This run uses the ASAP7 PDK with modified .lib files. The gates' delay, capacitance and power values were changed, so the results differ from those of the original ASAP7. The other PDK files (.lef, .gds, wire RC) are unchanged.

[config.mk]
export PLATFORM = asap7
export DESIGN_NAME = ifu_fetch
export DESIGN_NICKNAME = d
export VERILOG_FILES = /design/src/rtl/cpu_pkg.sv /design/src/rtl/ifu_fetch_buf.sv /design/src/rtl/ifu_fetch.sv
export SDC_FILE = /design/constraint.sdc
export NUM_CORES = 1
export LEC_CHECK = 0
export BUFFER_PORTS_ARGS = -buffer_cell BUFx2_ASAP7_75t_R
export CORE_MARGIN = 1
export CORE_UTILIZATION = 55
export CORNER = TC
export CTS_CLUSTER_DIAMETER = 5
export DETAILED_ROUTE_END_ITERATION = 10
export GPL_TIMING_DRIVEN = 1
export PLACE_DENSITY = 0.79
export SETUP_SLACK_MARGIN = 30.0
export SLEW_MARGIN = 20
export SYNTH_ARGS = -nofsm -noshare
export SYNTH_HDL_FRONTEND = slang
export SYNTH_SLANG_ARGS = --single-unit
export TC_NLDM_LIB_FILES = /design/modified/asap7sc7p5t_AO_RVT_TT_nldm_211120.lib /design/modified/asap7sc7p5t_INVBUF_RVT_TT_nldm_220122.lib /design/modified/asap7sc7p5t_OA_RVT_TT_nldm_211120.lib /design/modified/asap7sc7p5t_SIMPLE_RVT_TT_nldm_211120.lib /design/modified/asap7sc7p5t_SEQ_RVT_TT_nldm_220123.lib
[constraint.sdc]
# times in ps, capacitances in fF
create_clock -name clk -period 770 [get_ports clk]
set_input_delay 77 -clock clk [delete_from_list [all_inputs] [get_ports clk]]
set_output_delay 77 -clock clk [all_outputs]
set_load 1 [all_outputs]
[src/rtl/cpu_pkg.sv]
// Shared CPU constants and the fetch-entry layout used by the instruction fetch unit.
package cpu_pkg;

  // Bytes per instruction; the sequential PC step.
  localparam int unsigned INST_BYTES   = 4;
  // Instruction memory read latency in cycles (registered dout).
  localparam int unsigned IMEM_LATENCY = 1;
  // Default first fetch address after reset.
  localparam logic [31:0] DEFAULT_RESET_PC = 32'h0000_0000;

  // One buffered fetch result, data in the upper half, PC in the lower half.
  typedef struct packed {
    logic [31:0] data;
    logic [31:0] pc;
  } fetch_entry_t;

endpackage

[src/rtl/ifu_fetch_buf.sv]
// Two-entry program-order FIFO for fetched words. The head entry is held in a
// register so decode sees registered outputs. Flush empties it in one edge.
module ifu_fetch_buf #(
  parameter int unsigned W = 64
) (
  input  logic         clk,
  input  logic         rst,
  input  logic         flush,
  input  logic         push,
  input  logic [W-1:0] push_data,
  input  logic         pop,
  output logic [1:0]   count,
  output logic         head_valid,
  output logic [W-1:0] head_data
);

  logic [W-1:0] entry0_q;  // head
  logic [W-1:0] entry1_q;
  logic [1:0]   count_q;

  // Occupancy and entry storage; pop is only ever asserted with count_q != 0.
  always_ff @(posedge clk) begin
    if (rst) begin
      entry0_q <= '0;
      entry1_q <= '0;
      count_q  <= 2'd0;
    end else if (flush) begin
      count_q  <= 2'd0;
    end else begin
      unique case ({push, pop})
        2'b10: begin
          if (count_q == 2'd0) entry0_q <= push_data;
          else                 entry1_q <= push_data;
          count_q <= count_q + 2'd1;
        end
        2'b01: begin
          entry0_q <= entry1_q;
          count_q  <= count_q - 2'd1;
        end
        2'b11: begin
          if (count_q == 2'd2) begin
            entry0_q <= entry1_q;
            entry1_q <= push_data;
          end else begin
            entry0_q <= push_data;
          end
        end
        default: ;
      endcase
    end
  end

  assign count      = count_q;
  assign head_valid = (count_q != 2'd0);
  assign head_data  = entry0_q;

endmodule

[src/rtl/ifu_fetch.sv]
// Instruction fetch unit: drives word-aligned addresses into a 1-cycle-latency
// instruction memory, pairs each returned word with its PC and hands it to decode
// over valid/ready. Redirects flush everything fetched or in flight.
// Optional feature macro: IFU_FETCH_ALIGN_CHK_EN adds the fetch_misalign output.
module ifu_fetch
  import cpu_pkg::*;
#(
  parameter int unsigned         A_WIDTH  = 32,
  parameter int unsigned         D_WIDTH  = 32,
  parameter logic [A_WIDTH-1:0]  RESET_PC = A_WIDTH'(DEFAULT_RESET_PC)
) (
  input  logic               clk,
  input  logic               rst,
  output logic [A_WIDTH-1:0] imem_addr,
  input  logic [D_WIDTH-1:0] imem_dout,
  input  logic               redirect_valid,
  input  logic [A_WIDTH-1:0] redirect_pc,
  output logic               inst_valid,
  output logic [D_WIDTH-1:0] inst_data,
  output logic [A_WIDTH-1:0] inst_pc,
  input  logic               inst_ready
`ifdef IFU_FETCH_ALIGN_CHK_EN
  ,output logic              fetch_misalign
`endif
);

  localparam int unsigned EW = D_WIDTH + A_WIDTH;

  logic [A_WIDTH-1:0] pc_q;
  logic               inflight_q;
  logic [A_WIDTH-1:0] inflight_pc_q;

  logic [1:0]    buf_count;
  logic          buf_valid;
  logic [EW-1:0] buf_head;
  logic          pop;
  logic          push;
  logic          issue;
  logic [2:0]    occupancy;

  // Credit: words that will be held or still arriving after this edge must fit in two slots.
  always_comb begin
    pop       = inst_valid & inst_ready;
    occupancy = 3'(buf_count) + 3'(inflight_q) - 3'(pop);
    issue     = !redirect_valid && (occupancy < 3'd2);
    push      = inflight_q & !redirect_valid;
  end

  // PC and in-flight tracking; redirect overrides issue, reset overrides all.
  always_ff @(posedge clk) begin
    if (rst) begin
      pc_q          <= RESET_PC;
      inflight_q    <= 1'b0;
      inflight_pc_q <= '0;
    end else if (redirect_valid) begin
      pc_q       <= {redirect_pc[A_WIDTH-1:2], 2'b00};
      inflight_q <= 1'b0;
    end else if (issue) begin
      pc_q          <= pc_q + A_WIDTH'(INST_BYTES);
      inflight_q    <= 1'b1;
      inflight_pc_q <= pc_q;
    end else begin
      inflight_q <= 1'b0;
    end
  end

  ifu_fetch_buf #(
    .W (EW)
  ) u_buf (
    .clk        (clk),
    .rst        (rst),
    .flush      (redirect_valid),
    .push       (push),
    .push_data  ({imem_dout, inflight_pc_q}),
    .pop        (pop),
    .count      (buf_count),
    .head_valid (buf_valid),
    .head_data  (buf_head)
  );

  assign imem_addr  = pc_q;
  assign inst_valid = buf_valid;
  assign inst_data  = buf_head[EW-1:A_WIDTH];
  assign inst_pc    = buf_head[A_WIDTH-1:0];

`ifdef IFU_FETCH_ALIGN_CHK_EN
  logic misalign_q;

  // One-cycle flag after a redirect to a non-word-aligned target.
  always_ff @(posedge clk) begin
    if (rst) misalign_q <= 1'b0;
    else     misalign_q <= redirect_valid & (|redirect_pc[1:0]);
  end

  assign fetch_misalign = misalign_q;
`else
  // Low target bits are dropped silently when the alignment check is not built.
  logic unused_redirect_lsb;
  assign unused_redirect_lsb = ^redirect_pc[1:0];
`endif

endmodule
[asap7_excerpts/config.mk]
# Some lines of asap7/config.mk
# The design's config.mk overrides what is set with ?=.
export DONT_USE_CELLS          = *x1p*_ASAP7* *xp*_ASAP7*
export DONT_USE_CELLS          += SDF* ICG*
export IO_PLACER_H             ?= M4
export IO_PLACER_V             ?= M5
export MIN_ROUTING_LAYER       ?= M2
export MIN_CLK_ROUTING_LAYER   ?= M4
export MAX_ROUTING_LAYER       ?= M7
[asap7_excerpts/tech.lef]
# Some lines of asap7/lef/asap7_tech_1x_201209.lef
LAYER M2
  TYPE ROUTING ;
  DIRECTION HORIZONTAL ;
  WIDTH 0.018 ;
  PITCH 0.045 0.036 ;
END M2
LAYER M3
  TYPE ROUTING ;
  DIRECTION VERTICAL ;
  PITCH 0.036 ;
  WIDTH 0.018 ;
END M3
LAYER M4
  TYPE ROUTING ;
  DIRECTION HORIZONTAL ;
  PITCH 0.048 ;
  WIDTH 0.024 ;
END M4
LAYER M5
  TYPE ROUTING ;
  DIRECTION VERTICAL ;
  PITCH 0.048 ;
  WIDTH 0.024 ;
END M5
LAYER M6
  TYPE ROUTING ;
  DIRECTION HORIZONTAL ;
  PITCH 0.064 ;
  WIDTH 0.032 ;
END M6
LAYER M7
  TYPE ROUTING ;
  DIRECTION VERTICAL ;
  PITCH 0.064 ;
  WIDTH 0.032 ;
  TYPE ROUTING ;
  DIRECTION VERTICAL ;
END M7
# Some lines of asap7/lef/asap7sc7p5t_28_R_1x_220121a.lef
SITE asap7sc7p5t
  CLASS CORE ;
  SIZE 0.054 BY 0.270 ;
END asap7sc7p5t
[asap7_excerpts/setRC.tcl]
# Some lines of asap7/setRC.tcl
# kohm/um and fF/um, for estimates until the routed wires are extracted.
set_layer_rc -layer M2 -resistance 4.62311E-02 -capacitance 1.84542E-01
set_layer_rc -layer M3 -resistance 3.63251E-02 -capacitance 1.53955E-01
set_layer_rc -layer M4 -resistance 2.03083E-02 -capacitance 1.89434E-01
set_layer_rc -layer M5 -resistance 1.93005E-02 -capacitance 1.71593E-01
set_layer_rc -layer M6 -resistance 1.18619E-02 -capacitance 1.76146E-01
set_layer_rc -layer M7 -resistance 1.25311E-02 -capacitance 1.47030E-01
set_wire_rc -signal -resistance 3.23151E-02 -capacitance 1.73323E-01
set_wire_rc -clock -resistance 5.13971E-02 -capacitance 1.44549E-01
[asap7_excerpts/modified/cells.lib]
/* modified .lib: these are not the original PDK's values */
/* Excerpt of the modified library that the flow read. Cells: for some kinds of gate, the type with
   the most instances after synthesis (run 1). Some cells of the worst setup path after layout (run
   1) are included. Some of that path's arcs have their delay table, with only the index points near
   the path's slews and loads. Of an arc's conditions, only those that set its delay on the path are
   kept. The other tables are samples, cut to their first index points. Units and nominal
   conditions, the same in each file, are given once. Everything else is left out. */
/* /design/modified/asap7sc7p5t_AO_RVT_TT_nldm_211120.lib (modified) */
library (asap7sc7p5t_AO_RVT_TT_nldm_211120) {
  delay_model : table_lookup;
  capacitive_load_unit (1,ff);
  leakage_power_unit : "1pW";
  time_unit : "1ps";
  voltage_unit : "1V";
  nom_voltage : 0.7;
  lu_table_template (delay_template_7x7_x1) {
    variable_1 : input_net_transition;
    variable_2 : total_output_net_capacitance;
  }
  cell (AOI211x1_ASAP7_75t_R) {
    area : 0.17496;
    leakage_power () {
      value : 124.918;
    }
    pin (Y) {
      direction : output;
      function : "(!A1 * !B * !C) + (!A2 * !B * !C)";
      timing () {
        related_pin : "B";
        timing_sense : negative_unate;
        timing_type : combinational;
        when : "(!A1 * A2 * !C)";
        cell_rise (delay_template_7x7_x1) {
          index_1 ("10, 20, 40");
          index_2 ("0.72, 1.44");
          values ( \
            "18.8929, 24.5706", \
            "22.2016, 27.9425", \
            "26.8578, 33.7388" \
          );
        }
      }
    }
    pin (A1) {
      direction : input;
      capacitance : 0.977409;
      rise_capacitance : 0.9679;
      fall_capacitance : 0.977409;
    }
    pin (A2) {
      direction : input;
      capacitance : 1.07702;
      rise_capacitance : 1.05824;
      fall_capacitance : 1.07702;
    }
    pin (B) {
      direction : input;
      capacitance : 1.048;
      rise_capacitance : 1.03169;
      fall_capacitance : 1.048;
    }
    pin (C) {
      direction : input;
      capacitance : 1.14739;
      rise_capacitance : 1.14739;
      fall_capacitance : 1.14658;
    }
  }
}
/* /design/modified/asap7sc7p5t_INVBUF_RVT_TT_nldm_220122.lib (modified) */
library (asap7sc7p5t_INVBUF_RVT_TT_nldm_211120) {
  lu_table_template (delay_template_7x7_x1) {
    variable_1 : input_net_transition;
    variable_2 : total_output_net_capacitance;
  }
  cell (BUFx2_ASAP7_75t_R) {
    area : 0.0729;
    leakage_power () {
      value : 216.917;
    }
    pin (Y) {
      direction : output;
      function : "A";
    }
    pin (A) {
      direction : input;
      capacitance : 0.486194;
      rise_capacitance : 0.486194;
      fall_capacitance : 0.486149;
    }
  }
  cell (BUFx3_ASAP7_75t_R) {
    area : 0.08748;
    pin (Y) {
      direction : output;
      function : "A";
      timing () {
        related_pin : "A";
        timing_sense : positive_unate;
        timing_type : combinational;
        cell_fall (delay_template_7x7_x1) {
          index_1 ("40, 80, 160");
          index_2 ("5.76, 11.52, 23.04");
          values ( \
            "60.5755, 72.3629, 94.4793", \
            "76.3719, 88.5625, 110.896", \
            "98.205, 110.866, 133.551" \
          );
        }
      }
    }
    pin (A) {
      direction : input;
      capacitance : 0.572927;
      rise_capacitance : 0.572927;
      fall_capacitance : 0.572905;
    }
  }
  cell (INVx1_ASAP7_75t_R) {
    area : 0.04374;
    leakage_power () {
      value : 130.455;
    }
    pin (Y) {
      direction : output;
      function : "!A";
      timing () {
        related_pin : "A";
        timing_sense : negative_unate;
        timing_type : combinational;
        cell_rise (delay_template_7x7_x1) {
          index_1 ("5, 10");
          index_2 ("0.72, 1.44");
          values ( \
            "10.1535, 14.4666", \
            "12.7881, 17.0754" \
          );
        }
      }
    }
    pin (A) {
      direction : input;
      capacitance : 0.681921;
      rise_capacitance : 0.681921;
      fall_capacitance : 0.681612;
    }
  }
}
/* /design/modified/asap7sc7p5t_OA_RVT_TT_nldm_211120.lib (modified) */
library (asap7sc7p5t_OA_RVT_TT_nldm_211120) {
  lu_table_template (delay_template_7x7_x1) {
    variable_1 : input_net_transition;
    variable_2 : total_output_net_capacitance;
  }
  power_lut_template (power_template_7x7_x1) {
    variable_1 : input_transition_time;
    variable_2 : total_output_net_capacitance;
  }
  cell (OA211x2_ASAP7_75t_R) {
    area : 0.11664;
    leakage_power () {
      value : 234.5;
    }
    pin (Y) {
      direction : output;
      function : "(A1 * B * C) + (A2 * B * C)";
      timing () {
        related_pin : "C";
        timing_sense : positive_unate;
        timing_type : combinational;
        when : "(A1 * A2 * B)";
        cell_fall (delay_template_7x7_x1) {
          index_1 ("80, 160");
          index_2 ("1.44, 2.88");
          values ( \
            "78.1914, 83.2352", \
            "105.529, 111.136" \
          );
        }
      }
      internal_power () {
        related_pin : "C";
        when : "(!A1 * A2 * B)";
        rise_power (power_template_7x7_x1) {
          index_1 ("5, 10, 20");
          index_2 ("1.44, 2.88");
          values ( \
            "0.182451, 0.188444", \
            "0.18054, 0.186668", \
            "0.179179, 0.184837" \
          );
        }
      }
    }
    pin (A1) {
      direction : input;
      capacitance : 0.595472;
      rise_capacitance : 0.58941;
      fall_capacitance : 0.595472;
    }
    pin (A2) {
      direction : input;
      capacitance : 0.630628;
      rise_capacitance : 0.630314;
      fall_capacitance : 0.630628;
    }
    pin (B) {
      direction : input;
      capacitance : 0.480451;
      rise_capacitance : 0.480451;
      fall_capacitance : 0.47281;
    }
    pin (C) {
      direction : input;
      capacitance : 0.493434;
      rise_capacitance : 0.493434;
      fall_capacitance : 0.482944;
    }
  }
}
/* /design/modified/asap7sc7p5t_SIMPLE_RVT_TT_nldm_211120.lib (modified) */
library (asap7sc7p5t_SIMPLE_RVT_TT_nldm_211120) {
  lu_table_template (delay_template_7x7_x1) {
    variable_1 : input_net_transition;
    variable_2 : total_output_net_capacitance;
  }
  power_lut_template (power_template_7x7_x1) {
    variable_1 : input_transition_time;
    variable_2 : total_output_net_capacitance;
  }
  cell (AND3x1_ASAP7_75t_R) {
    area : 0.08748;
    leakage_power () {
      value : 291.196;
    }
    pin (Y) {
      direction : output;
      function : "(A * B * C)";
      timing () {
        related_pin : "A";
        timing_sense : positive_unate;
        timing_type : combinational;
        cell_rise (delay_template_7x7_x1) {
          index_1 ("5, 10");
          index_2 ("0.72, 1.44");
          values ( \
            "30.6645, 35.9598", \
            "32.4786, 37.8402" \
          );
        }
      }
    }
    pin (A) {
      direction : input;
      capacitance : 0.548472;
      rise_capacitance : 0.547865;
      fall_capacitance : 0.548472;
    }
    pin (B) {
      direction : input;
      capacitance : 0.514304;
      rise_capacitance : 0.514304;
      fall_capacitance : 0.503224;
    }
    pin (C) {
      direction : input;
      capacitance : 0.51363;
      rise_capacitance : 0.51363;
      fall_capacitance : 0.501528;
    }
  }
  cell (NAND2x1_ASAP7_75t_R) {
    area : 0.08748;
    leakage_power () {
      value : 146.889;
    }
    pin (Y) {
      direction : output;
      function : "(!A) + (!B)";
      timing () {
        related_pin : "A";
        timing_sense : negative_unate;
        timing_type : combinational;
        cell_rise (delay_template_7x7_x1) {
          index_1 ("80, 160");
          index_2 ("5.76, 11.52, 23.04");
          values ( \
            "91.0212, 127.338, 197.652", \
            "125.562, 172.884, 245.251" \
          );
        }
      }
      internal_power () {
        related_pin : "B";
        rise_power (power_template_7x7_x1) {
          index_1 ("5, 10, 20");
          index_2 ("0.72, 1.44");
          values ( \
            "0.226857, 0.235881", \
            "0.217932, 0.225003", \
            "0.209104, 0.214483" \
          );
        }
      }
    }
    pin (A) {
      direction : input;
      capacitance : 1.0892;
      rise_capacitance : 1.0892;
      fall_capacitance : 1.04937;
    }
    pin (B) {
      direction : input;
      capacitance : 1.08936;
      rise_capacitance : 1.08773;
      fall_capacitance : 1.08936;
    }
  }
  cell (NOR2x1_ASAP7_75t_R) {
    area : 0.08748;
    leakage_power () {
      value : 148.534;
    }
    pin (Y) {
      direction : output;
      function : "(!A * !B)";
      timing () {
        related_pin : "A";
        timing_sense : negative_unate;
        timing_type : combinational;
        cell_rise (delay_template_7x7_x1) {
          index_1 ("5, 10");
          index_2 ("0.72, 1.44, 2.88");
          values ( \
            "17.7576, 23.1257, 33.701", \
            "20.6345, 26.045, 36.6752" \
          );
        }
      }
    }
    pin (A) {
      direction : input;
      capacitance : 1.24169;
      rise_capacitance : 1.19504;
      fall_capacitance : 1.24169;
    }
    pin (B) {
      direction : input;
      capacitance : 1.2613;
      rise_capacitance : 1.2613;
      fall_capacitance : 1.25824;
    }
  }
  cell (OR2x2_ASAP7_75t_R) {
    area : 0.08748;
    pin (Y) {
      direction : output;
      function : "(A) + (B)";
      timing () {
        related_pin : "B";
        timing_sense : positive_unate;
        timing_type : combinational;
        cell_rise (delay_template_7x7_x1) {
          index_1 ("80, 160, 320");
          index_2 ("1.44, 2.88");
          values ( \
            "67.576, 74.25", \
            "86.8, 93.975", \
            "112.421, 120.735" \
          );
        }
      }
    }
    pin (A) {
      direction : input;
      capacitance : 0.516851;
      rise_capacitance : 0.505367;
      fall_capacitance : 0.516851;
    }
    pin (B) {
      direction : input;
      capacitance : 0.531179;
      rise_capacitance : 0.531179;
      fall_capacitance : 0.52995;
    }
  }
  cell (OR3x1_ASAP7_75t_R) {
    area : 0.08748;
    leakage_power () {
      value : 146.204;
    }
    pin (Y) {
      direction : output;
      function : "(A) + (B) + (C)";
    }
    pin (A) {
      direction : input;
      capacitance : 0.603339;
      rise_capacitance : 0.603339;
      fall_capacitance : 0.6012;
    }
    pin (B) {
      direction : input;
      capacitance : 0.564123;
      rise_capacitance : 0.552578;
      fall_capacitance : 0.564123;
    }
    pin (C) {
      direction : input;
      capacitance : 0.564415;
      rise_capacitance : 0.551792;
      fall_capacitance : 0.564415;
    }
  }
  cell (TIELOx1_ASAP7_75t_R) {
    area : 0.04374;
    leakage_power () {
      value : 3.19529;
    }
    pin (L) {
      direction : output;
      function : "0";
    }
  }
  cell (XNOR2x2_ASAP7_75t_R) {
    area : 0.16038;
    leakage_power () {
      value : 333.517;
    }
    pin (Y) {
      direction : output;
      function : "(A * B) + (!A * !B)";
      timing () {
        related_pin : "A";
        timing_sense : positive_unate;
        timing_type : combinational;
        when : "B";
        cell_rise (delay_template_7x7_x1) {
          index_1 ("5, 10");
          index_2 ("1.44, 2.88, 5.76");
          values ( \
            "26.8129, 31.338, 39.109", \
            "28.2266, 32.7511, 40.5236" \
          );
        }
      }
    }
    pin (A) {
      direction : input;
      capacitance : 1.04074;
      rise_capacitance : 1.03618;
      fall_capacitance : 1.04074;
    }
    pin (B) {
      direction : input;
      capacitance : 1.00617;
      rise_capacitance : 1.00617;
      fall_capacitance : 0.894274;
    }
  }
}
/* /design/modified/asap7sc7p5t_SEQ_RVT_TT_nldm_220123.lib (modified) */
library (asap7sc7p5t_SEQ_RVT_TT_nldm_220123) {
  lu_table_template (delay_template_7x7) {
    variable_1 : input_net_transition;
    variable_2 : total_output_net_capacitance;
  }
  power_lut_template (passive_power_template_7x1) {
    variable_1 : input_transition_time;
  }
  cell (DFFHQNx1_ASAP7_75t_R) {
    area : 0.2916;
    leakage_power () {
      value : 344.606;
    }
    pin (QN) {
      direction : output;
      function : "IQN";
      timing () {
        related_pin : "CLK";
        timing_sense : non_unate;
        timing_type : rising_edge;
        cell_fall (delay_template_7x7) {
          index_1 ("20, 40");
          index_2 ("5.76, 11.52");
          values ( \
            "138.255, 175.602", \
            "148.445, 185.82" \
          );
        }
      }
    }
    pin (CLK) {
      direction : input;
      capacitance : 0.560188;
      rise_capacitance : 0.559871;
      fall_capacitance : 0.560188;
      internal_power () {
        when : "(!D * !QN)";
        fall_power (passive_power_template_7x1) {
          index_1 ("5, 10, 20");
          values ( \
            "0.671389, 0.667374, 0.660472" \
          );
        }
      }
    }
    pin (D) {
      direction : input;
      capacitance : 0.65941;
      rise_capacitance : 0.65941;
      fall_capacitance : 0.655733;
    }
    ff (IQN,IQNN) {
      clocked_on : "CLK";
      next_state : "!D";
    }
  }
}
(results with the modified .lib)
The excerpt's cells in the synthesized netlist (run 1):

Instances and area
* DFFHQNx1: count 187, area 54.529 µm²
* OA211x2: count 158, area 18.429 µm²
* NAND2x1: count 134, area 11.722 µm²
* INVx1: count 130, area 5.686 µm²
* BUFx2: count 81, area 5.905 µm²
* AOI211x1: count 62, area 10.848 µm²
* OR3x1: count 56, area 4.899 µm²
* AND3x1: count 19, area 1.662 µm²
* XNOR2x2: count 10, area 1.604 µm²
* BUFx3: count 10, area 0.875 µm²
* NOR2x1: count 10, area 0.875 µm²
* OR2x2: count 10, area 0.875 µm²
* TIELOx1: count 1, area 0.044 µm²
* types not in the excerpt (20): count 104, area 12.072 µm²
* all cells: count 972, area 130.024 µm²

Slew, load and delay along the final worst setup path (run 1):

Extracted parasitics: loads include the wires, and delays are computed at the effective capacitance, not at the whole load.

* path type: register to register
* clock arrival at the launching flip-flop: 158.2 ps

Arc by arc
* DFFHQNx1: arc CLK->QN, edge in and out rise->fall, wire delay to the input 0.0 ps, input transition 34.1 ps, load 6.81 fF, cell delay 152.0 ps, output arrival 310.1 ps
* NAND2x1: arc A->Y, edge in and out fall->rise, wire delay to the input 0.5 ps, input transition 111.9 ps, load 6.03 fF, cell delay 106.6 ps, output arrival 417.2 ps
* OR2x2: arc B->Y, edge in and out rise->rise, wire delay to the input 0.2 ps, input transition 125.0 ps, load 1.93 fF, cell delay 80.7 ps, output arrival 498.1 ps
* AOI21x1: arc A2->Y, edge in and out rise->fall, wire delay to the input 0.1 ps, input transition 31.5 ps, load 10.86 fF, cell delay 56.5 ps, output arrival 554.7 ps
* BUFx3: arc A->Y, edge in and out fall->fall, wire delay to the input 1.3 ps, input transition 122.2 ps, load 20.00 fF, cell delay 112.7 ps, output arrival 668.7 ps
* OA211x2: arc C->Y, edge in and out fall->fall, wire delay to the input 8.3 ps, input transition 101.7 ps, load 1.40 fF, cell delay 85.4 ps, output arrival 762.4 ps
* AOI211x1: arc B->Y, edge in and out fall->rise, wire delay to the input 0.2 ps, input transition 21.2 ps, load 0.81 fF, cell delay 23.2 ps, output arrival 785.8 ps

* arrival: 785.9 ps
* data required time: 893.9 ps
* setup slack: 107.9 ps

(results with the modified .lib)
==> reports/metrics.cfg, run 1 <==
[floorplan]
die_width_um = 17.4
effective_utilization_at_floorplan_pct = 56.1
io-pin-count = 165
core-area_um2 = 232
rows = 56
die_footprint_um2 = 302
die_height_um = 17.4

[pwr]
power.leakage_uw = 0.223
irDropWorstVdd_uv = 1770
power.density_nw_per_um2 = 4810

[timing]
slew_violations = 0
layout_setup_ws_ps = 108
layout_worst_path_cycle_share_pct = 86.0
timing.clock.skew_ps = 10.7
hold_violations = 0
finalSetupViolCount = 0
final.hold.worst_slack_ps = 5.27
max-slew-margin-rel_pct = 20.6
rsz0062_at_grt = no
timing.setup.tns_ps = 0
period_minus_slack_ps = 662
tightestPinTransition_ps = 254
fmaxAchievable_ghz = 1.51

[yosys]
dominantRegCellSynth = DFFHQNx1_ASAP7_75t_R
synth_area_leader_cell = DFFHQNx1_ASAP7_75t_R
postSynthCellCount = 972
synthDistinctLibCells = 33
synth_seq_area_share_pct = 41.9
synth-warning-count = 1
synth_top_cell_area_share_pct = 41.9
synth_area_um2 = 130
syn-mean-instance-area_um2 = 0.134
synth_seq_cells = 187
synth_area_leaders = DFFHQNx1_ASAP7_75t_R (42%), OA211x2_ASAP7_75t_R (14%), NAND2x1_ASAP7_75t_R (9.0%)
async_reset_ff_share_pct = 0

[worst_setup_path]
crit_path_cell_trace = NAND2x1 -> OR2x2 -> AOI21x1 -> BUFx3 -> OA211x2 -> AOI211x1
worst-setup-path-type = reg -> reg
worstPathMaxFanout = 30
start_kind = flip-flop
cp_data_arrival_time_ps = 786
crit_required_ps = 894
crit_path_top_delay_cell = DFFHQNx1_ASAP7_75t_R
critical_path.max_stage_delay_ps = 152
worstSetupEndpointType = flip-flop

[run_status]
status = finished clean

[detailed_routing]
wl_m4_um = 275
post-route-drc-count = 0
routed_wl_um = 2720
routed-via-count = 9828
avgViaCountPerCell = 7.37
drt_pre_antenna_iters = 7
drtAntennaViolNets = 0
drt_iter0_markers = 268
post_drt_wl_per_cell_um = 2.04
route.layer.m2.wl_um = 1050
wl_m3_um = 1310

[finish]
area_growth_syn_to_layout_pct = 20.0
layout.cell_area.non_filler_um2 = 156
most_frequent_standard_cell_in_the_layout_excluding_fill_and_tap_cells = BUFx2_ASAP7_75t_R
layout_common_cells = BUFx2_ASAP7_75t_R (276), DFFHQNx1_ASAP7_75t_R (187), OA211x2_ASAP7_75t_R (158)
finish.net_count = 1276
n_antenna_cell = 0
post_route_cells_drive_above_1_share_pct = 44.6

[clocking]
h-tree-depth = 4
clkLatencyLatePin_ps = 161
numCtsBuffers = 17
cts.sink_count = 187
tritoncts = done
clockRootBuffer = BUFx4_ASAP7_75t_R
cts_buffer_depth = 2
worst_setup_hold_path_clk_slew_ps = 36
cts.repair_timing.setup_buffer_count = 0

[placement]
place_ws_ps = 121
placement.io_buffers = 158
detailed_place_hpwl_um = 1810
post_dp_cell_area_um2 = 141
place_congestion = 0.557

[worst_hold_path]
worst_hold_path_class = in -> reg

[global_route]
grt_overflow = 0
grt_start_max_net_pins = 68
grt_use_total_pct = 10.9
wire_length_of_the_first_global_routing_pass_um = 4380
grt_pass1_vias = 8965

[flow_run]
max_cap_violations = 0

per-stage QoR:
| stage | instances | utilization, % | total power, µW |
|---|---|---|---|
| after floorplan | 975 | - | 439 |
| after global placement | 1177 | 60.6 | 462 |
| after detailed placement | 1179 | 60.7 | 463 |
| after CTS | 1326 | 66.9 | 750 |
| after global routing | 1333 | 67.3 | 767 |
| final | 1333 | 67.3 | 751 |
sequential cells by signal, summed over array words and instances, names as in the netlist:
| signal | cells |
|---|---|
| imem_addr | 30 |
| inflight_pc_q | 30 |
| inflight_q | 1 |
| u_buf.count | 2 |
| u_buf.entry1_q | 62 |
| u_buf.head_data | 62 |
logic make-up (layout without fill, tap and decap cells):
logic type	after synthesis	count (layout)	synth area share (%)
other cells	1	4	0.0336
buf+inv	223	469	9.90
xor+xnor	11	11	1.36
flops	187	187	41.9
compound gates	274	274	27.5
simple gates	276	276	19.3
cell type report:
cell class / count / area [µm²]
fillers: 1152 / 75.9
multi-input cells: 561 / 62.6
flip-flops and latches: 187 / 54.5
repair buffers: 307 / 23.8
inverters: 130 / 5.74
clock buffers: 22 / 4.51
well taps: 112 / 3.27
clock inverters: 10 / 1.39
tie cells: 4 / 0.175
cell usage after synthesis (all sizes together) (4+ instances only):
library cell,number
DFFHQN,187
OA211,158
NAND2,134
INV,130
BUF,93
AOI211,62
OR3,56
AND3,19
AO21,15
AND2,13
OR4,12
AO32,10
NOR2,10
OR2,10
OR5,10
XNOR2,10
AOI21,6
OA21,6
AND5,5
AO22,5
AO221,4
OAI21,4
power by group:
part | switching (µW) | leakage (µW) | internal [µW]
registers | 10.3 | 0.0624 | 352
logic | 44.3 | 0.146 | 54.4
clock network | 124 | 0.0138 | 166
total | 179 | 0.223 | 572
layer usage:
layer / track usage (%) / part of all wire, %
M7: 0 / 0
M6: 0 / 0
M5: 2.91 / 3.4
M4: 2.83 / 10
M3: 21.1 / 48
M2: 26.6 / 38
worst paths after layout:
kind / from / to / slack (ps) / cells past startpoint
hold / removal: redirect_pc[27] / imem_addr[27]$_SDFFE_PP0P_ / 5 / 4
setup reg to reg: u_buf.count[0]$_SDFFE_PP0P_ / u_buf.head_data[24]$_SDFFE_PP0P_ / 108 / 6
hold reg to reg: u_buf.head_data[15]$_SDFFE_PP0P_ / u_buf.head_data[15]$_SDFFE_PP0P_ / 106 / 1
setup / recovery: u_buf.count[0]$_SDFFE_PP0P_ / u_buf.head_data[24]$_SDFFE_PP0P_ / 108 / 6
critical path: cells and delay by family, from the launching register on:
family | cells | cell delay, ps
DFF | 1 | 152
and+or+nand+nor | 2 | 187
buffers and inverters | 1 | 113
AOI/OAI and AO/OA | 3 | 165
timing repair:
item / CTS / global route
hold endpoints to repair: 93 / 5
hold buffers: 115 / 5
resized for setup: 0 / 0
No activity file was read; power rests on OpenSTA's default activity.
==> inputs of run 2 (changes only) <==
--- a/config.mk
+++ b/config.mk
@@ -7,12 +7,12 @@
 export LEC_CHECK = 0
 export BUFFER_PORTS_ARGS = -buffer_cell BUFx2_ASAP7_75t_R
 export CORE_MARGIN = 1
-export CORE_UTILIZATION = 55
+export CORE_UTILIZATION = 57
 export CORNER = TC
 export CTS_CLUSTER_DIAMETER = 5
 export DETAILED_ROUTE_END_ITERATION = 10
 export GPL_TIMING_DRIVEN = 1
-export PLACE_DENSITY = 0.79
+export PLACE_DENSITY = 0.82
 export SETUP_SLACK_MARGIN = 30.0
 export SLEW_MARGIN = 20
 export SYNTH_ARGS = -nofsm -noshare
(results with the modified .lib)
==> reports/metrics.cfg, run 2 (synthesis results as in run 1) <==
[run_status]
status = finished clean

[floorplan]
effective_utilization_at_floorplan_pct = 58.1  ; +2.0 points
die_width_um = 17.1  ; -1.6%
io-pin-count = 165  ; unchanged
die_height_um = 17.1  ; -1.6%
rows = 55  ; -1.8%
core-area_um2 = 224  ; -3.5%
die_footprint_um2 = 293  ; -3.1%

[clocking]
numCtsBuffers = 17  ; unchanged
clkLatencyLatePin_ps = 160  ; about the same
tritoncts = done
cts_buffer_depth = 2  ; unchanged
clockRootBuffer = BUFx4_ASAP7_75t_R
cts.repair_timing.setup_buffer_count = 0  ; unchanged
worst_setup_hold_path_clk_slew_ps = 36  ; about the same
cts.sink_count = 187  ; unchanged
h-tree-depth = 4  ; unchanged

[worst_setup_path]
crit_path_cell_trace = NAND2x1 -> OR2x2 -> AOI21x1 -> BUFx6f -> OA211x2 -> AOI211x1
worst_r2r_src = u_buf.count[0]$_SDFFE_PP0P_
regToRegSetupSlack_ps = 116  ; +8 ps
crit_required_ps = 900  ; +6 ps
crit_path_top_delay_cell = DFFHQNx1_ASAP7_75t_R
critical_path.max_stage_delay_ps = 153  ; about the same
cp_data_arrival_time_ps = 784  ; -2 ps
worstSetupEndpointType = flip-flop
worst-setup-path-type = reg -> reg
crit-reg2reg-capture = u_buf.head_data[11]$_SDFFE_PP0P_
start_kind = flip-flop
ff2ff_path_depth = 6  ; unchanged
worstPathMaxFanout = 47  ; +57%

[finish]
post_route_cells_drive_above_1_share_pct = 44.3  ; -0.37 points
layout_common_cells = BUFx2_ASAP7_75t_R (279), DFFHQNx1_ASAP7_75t_R (187), OA211x2_ASAP7_75t_R (158)
most_frequent_standard_cell_in_the_layout_excluding_fill_and_tap_cells = BUFx2_ASAP7_75t_R
finish.net_count = 1269  ; -0.55%
area_growth_syn_to_layout_pct = 20.4
n_antenna_cell = 0  ; unchanged

[placement]
place_congestion = 0.532  ; -4.5%
place_ws_ps = 107  ; -14.0 ps
detailed_place_hpwl_um = 1760  ; -2.5%
placement.io_buffers = 158  ; unchanged

[detailed_routing]
routed-via-count = 9927  ; +1.0%
post_drt_wl_per_cell_um = 2.07  ; +1.5%
drtAntennaViolNets = 0  ; unchanged
post-route-drc-count = 0  ; unchanged
drt_iter0_markers = 230  ; -14%
avgViaCountPerCell = 7.50  ; +1.8%
drt_pre_antenna_iters = 4  ; -3
routed_wl_um = 2740  ; +0.73%

[timing]
rsz0062_at_grt = no
finalSetupViolCount = 0  ; unchanged
layout_setup_ws_ps = 116  ; +8.18 ps
tightestPinTransition_ps = 258  ; +4.47 ps
final.hold.worst_slack_ps = 8.61  ; +3.35 ps
hold_violations = 0  ; unchanged
timing.clock.skew_ps = 11.5  ; +0.804 ps
timing.setup.tns_ps = 0  ; unchanged
layout_worst_path_cycle_share_pct = 84.9  ; -1.1 points
max-slew-margin-rel_pct = 19.2  ; -1.4 points
slew_violations = 0  ; unchanged
fmaxAchievable_ghz = 1.53  ; +1.3%
period_minus_slack_ps = 654  ; -8.18 ps

[flow_run]
max_cap_violations = 0  ; unchanged

[worst_hold_path]
min_from = redirect_pc[26]
worst_hold_path_class = in -> reg
holdPathEnd = imem_addr[26]$_SDFFE_PP0P_
hold_path_depth = 3  ; -1

[global_route]
grt_overflow = 0  ; unchanged
grt_pass1_vias = 8898  ; -0.75%
grt_use_total_pct = 11.1  ; +0.15 points
grt_start_max_net_pins = 73  ; +7.4%
wire_length_of_the_first_global_routing_pass_um = 4370  ; about the same

[pwr]
irDropWorstVdd_uv = 2000  ; +13%
power.density_nw_per_um2 = 5090  ; +5.8%
totalPowerFinal_uw = 797  ; +6.1%
power.leakage_uw = 0.222  ; -0.11%

[run 2: cell types whose count changed in the layout (fill, tap and decap cells not counted), sizes merged]
cell and delta:
INV -3, BUF -6, CKINVDC +1
[run 2: critical path, delay by kind of cell, from the launching register on]
kind | cells | cell delay [ps]
DFF | 1 | 153
buffers and inverters | 1 | 105
and+or+nand+nor | 2 | 190
AOI/OAI and AO/OA | 3 | 165
[run 2: worst max-delay path by stage]
stage | startpoint | to | slack (ps) | cells past startpoint
final | u_buf.count[0]$_SDFFE_PP0P_ | u_buf.head_data[11]$_SDFFE_PP0P_ | 116 | 6
after global routing | u_buf.count[0]$_SDFFE_PP0P_ | u_buf.head_data[63]$_SDFFE_PP0P_ | 94 | 6
after CTS | u_buf.count[0]$_SDFFE_PP0P_ | u_buf.head_data[44]$_SDFFE_PP0P_ | 120 | 6
after detailed placement | redirect_valid | u_buf.entry1_q[39]$_SDFFE_PP0P_ | 107 | 7
after global placement | redirect_valid | u_buf.entry1_q[32]$_SDFFE_PP0P_ | 115 | 6
after floorplan | imem_addr[3]$_SDFFE_PP0P_ | imem_addr[30]$_SDFFE_PP0P_ | 179 | 7
[run 2: through the flow]
stage                     util [%]  area (µm²)  cells
after floorplan                  -         130    975
after global placement        62.5         140   1167
after detailed placement      62.8         140   1169
after CTS                     69.7         156   1316
after global routing          70.0         157   1323
final                         70.0         157   1323
[run 2: power by group]
part	switching (µW)	internal, µW
combinational	44.6	54.7
clock	123	212
sequential	10.4	352
[run 2: repair_timing]
item,in CTS,in global routing
resized for setup,0,0
hold buffers,116,7
hold endpoints to repair,93,7
[run 2: layout make-up]
type / count / area [µm²]
clock buffers: 23 / 5.76
repair buffers: 300 / 23.1
well taps: 110 / 3.21
inverters: 130 / 5.74
flip-flops and latches: 187 / 54.5
multi-input cells: 561 / 62.6
fillers: 1044 / 67.2
tie cells: 4 / 0.175
clock inverters: 8 / 1.40
[run 2: per-layer routing]
layer / GRT usage, % / wire, µm / vias to the layer above / share of wire (%)
M5: 3.23 / 101 / 2 / 3.7
M6: 0 / 0 / 0 / 0
M2: 27.5 / 1040 / 5253 / 38
M1: - / - / 3841 / -
M3: 20.9 / 1320 / 701 / 48
M7: 0 / 0 / - / 0
M4: 2.69 / 289 / 130 / 11
==> inputs of run 3 (changes only) <==
--- a/config.mk
+++ b/config.mk
@@ -7,12 +7,12 @@
 export LEC_CHECK = 0
 export BUFFER_PORTS_ARGS = -buffer_cell BUFx2_ASAP7_75t_R
 export CORE_MARGIN = 1
-export CORE_UTILIZATION = 57
+export CORE_UTILIZATION = 52
 export CORNER = TC
 export CTS_CLUSTER_DIAMETER = 5
 export DETAILED_ROUTE_END_ITERATION = 10
 export GPL_TIMING_DRIVEN = 1
-export PLACE_DENSITY = 0.82
+export PLACE_DENSITY = 0.79
 export SETUP_SLACK_MARGIN = 30.0
 export SLEW_MARGIN = 20
 export SYNTH_ARGS = -nofsm -noshare
==> constraint.sdc (replaced) <==
# times in ps, capacitances in fF
create_clock -name clk -period 550 [get_ports clk]
set_input_delay 55 -clock clk [delete_from_list [all_inputs] [get_ports clk]]
set_output_delay 55 -clock clk [all_outputs]
set_load 1 [all_outputs]
(results with the modified .lib)
==> reports/metrics.cfg, run 3 (synthesis results as in run 1) <==
[run_status]
status = finished, violations left
violations = setup timing

[timing]
max-slew-margin-rel_pct = 22.0  ; +2.7 points
hold_violations = 0  ; unchanged
timing.clock.skew_ps = 11.3  ; -0.195 ps
tightestPinTransition_ps = 250  ; -8.77 ps
period_minus_slack_ps = 572  ; -81.8 ps
rsz0062_at_grt = yes
fmaxAchievable_ghz = 1.75  ; +14%
layout_worst_path_cycle_share_pct = 104  ; +19 points
finalSetupViolCount = 49  ; +49
layout_setup_ws_ps = -22.1  ; -138 ps
slew_violations = 0  ; unchanged

[worst_hold_path]
hold_path_depth = 5  ; +2
worst_hold_path_class = in -> reg

[finish]
fillCellCount = 1020  ; -2.3%
finish.net_count = 1422  ; +12%
layout.cell_area.non_filler_um2 = 176  ; +12%
layout_common_cells = BUFx2_ASAP7_75t_R (333), DFFHQNx1_ASAP7_75t_R (187), OA211x2_ASAP7_75t_R (158)
n_antenna_cell = 0  ; unchanged
most_frequent_standard_cell_in_the_layout_excluding_fill_and_tap_cells = BUFx2_ASAP7_75t_R
stdcell_count = 1483  ; +12%
post_route_cells_drive_above_1_share_pct = 52.2  ; +7.9 points
area_growth_syn_to_layout_pct = 35.2

[worst_setup_path]
cp_data_arrival_time_ps = 706  ; -78 ps
regToRegSetupSlack_ps = -22  ; -138 ps
critical_path.max_stage_delay_ps = 119  ; -34 ps
worstSetupEndpointType = flip-flop
critical_path_buf_inv_count = 1  ; unchanged
path_common_cell = OR5x1_ASAP7_75t_R
worstPathMaxFanout = 3  ; -94%
crit_required_ps = 684  ; -216 ps
crit_path_top_delay_cell = OR5x2_ASAP7_75t_R
worst-setup-path-type = reg -> reg
ff2ff_path_depth = 6  ; unchanged
worst_r2r_src = imem_addr[2]$_SDFFE_PP0P_
start_kind = flip-flop
worst-path-stages = 6  ; unchanged
crit-reg2reg-capture = imem_addr[27]$_SDFFE_PP0P_
path_delay_family = simple AND/OR/NAND/NOR gates
crit_path_start = imem_addr[2]$_SDFFE_PP0P_
endpoint = imem_addr[27]$_SDFFE_PP0P_
crit_path_cell_trace = OR5x2 -> BUFx6f -> OR5x1 -> OR5x1 -> XNOR2x2 -> AO22x2

[floorplan]
die_height_um = 17.8  ; +4.1%
rows = 58  ; +5.5%
effective_utilization_at_floorplan_pct = 52.7  ; -5.5 points
core-area_um2 = 247  ; +10%
io-pin-count = 165  ; unchanged
die_width_um = 17.8  ; +4.1%
die_footprint_um2 = 317  ; +8.5%

[global_route]
wire_length_of_the_first_global_routing_pass_um = 4620  ; +5.6%
grt_pass1_vias = 9614  ; +8.0%
grt_use_total_pct = 10.9  ; -0.18 points
grt_overflow = 0  ; unchanged
grt_start_max_net_pins = 63  ; -14%

[detailed_routing]
routed_wl_um = 3230  ; +18%
drt_pre_antenna_iters = 4  ; unchanged
drt_iter0_markers = 279  ; +21%
drtAntennaViolNets = 0  ; unchanged
post_drt_wl_per_cell_um = 2.18  ; +5.0%
post-route-drc-count = 0  ; unchanged
avgViaCountPerCell = 7.27  ; -3.1%
routed-via-count = 10800  ; +8.7%

[clocking]
cts_buffer_depth = 2  ; unchanged
h-tree-depth = 4  ; unchanged
clkLatencyLatePin_ps = 161  ; about the same
clockRootBuffer = BUFx4_ASAP7_75t_R
tritoncts = done
worst_setup_hold_path_clk_slew_ps = 38  ; +3 ps
cts.sink_count = 187  ; unchanged
numCtsBuffers = 17  ; unchanged

[placement]
placement.io_buffers = 158  ; unchanged
post_dp_cell_area_um2 = 144  ; +2.6%
place_congestion = 0.531  ; -0.17%
dp.cells = 1216  ; +4.0%
detailed_place_hpwl_um = 1840  ; +4.5%

[pwr]
irDropWorstVdd_uv = 3370  ; +68%
totalPowerFinal_uw = 1090  ; +37%
power.leakage_uw = 0.286  ; +28%
power.density_nw_per_um2 = 6200  ; +22%

[flow_run]
max_cap_violations = 0  ; unchanged

-- run 3: worst min-delay path by stage --
stage	start	endpoint	slack [ps]
3_3_place_gp	redirect_pc[29]	imem_addr[29]$_SDFFE_PP0P_	95
3_5_place_dp	redirect_pc[25]	imem_addr[25]$_SDFFE_PP0P_	95
4_1_cts	redirect_pc[11]	imem_addr[11]$_SDFFE_PP0P_	0.4
2_1_floorplan	redirect_pc[23]	imem_addr[23]$_SDFFE_PP0P_	65
6_report	redirect_pc[11]	imem_addr[11]$_SDFFE_PP0P_	8
5_1_grt	redirect_pc[3]	imem_addr[3]$_SDFFE_PP0P_	1
-- run 3: cell type report --
class,instances,area [µm²],share of cell area (%)
Clock inverter,14,3.11,1.77
Clock buffer,18,3.81,2.16
Multi-Input combinational cell,561,63.9,36.3
Tie cell,4,0.175,0.0995
Tap cell,116,3.38,1.92
Sequential cell,187,54.5,31.0
Inverter,130,5.74,3.27
Timing Repair Buffer,453,41.2,23.4
-- run 3: repair_timing --
| item | 4_1_cts | 5_1_grt |
|---|---|---|
| setup buffers | 8 | 26 |
| hold buffers | 173 | 5 |
| setup endpoints to repair | 81 | 85 |
| gates resized for setup | 14 | 99 |
| pin swaps | 11 | 12 |
| hold endpoints to repair | 98 | 5 |
| gates cloned | 3 | 20 |
-- run 3: tightest hold or removal path, delay by kind of cell --
| family | cells | cell delay [ps] |
|---|---|---|
| compound gates | 1 | 28 |
| buf+inv | 3 | 92 |
| simple gates | 1 | 28 |
-- run 3: layer usage --
| metal | share of wire (%) | wire [µm] | track usage (%) |
|---|---|---|---|
| M3 | 51 | 1660 | 22.5 |
| M2 | 36 | 1170 | 25.6 |
| M4 | 10 | 334 | 2.69 |
| M7 | 0 | 0 | 0 |
| M6 | 0 | 0 | 0 |
| M5 | 2.1 | 67 | 2.26 |
-- run 3: per-stage QoR --
step / utilization [%] / TNS (ps) / hold slack, ps / setup WS (ps)
3_3_place_gp: 58.4 / -17.3 / 95.3 / -16.7
4_1_cts: 67.0 / -48.3 / 0.380 / -18.5
5_1_grt: 71.2 / -1057 / 0.957 / -28.7
6_report: 71.2 / -425 / 8.26 / -22.1
2_1_floorplan: - / -244 / 64.7 / -33.7
3_5_place_dp: 58.4 / -18.5 / 95.5 / -14.7
-- run 3: report_power, final --
part,internal (µW),switching (µW)
logic,99.3,73.1
registers,492,11.7
clock network,216,199
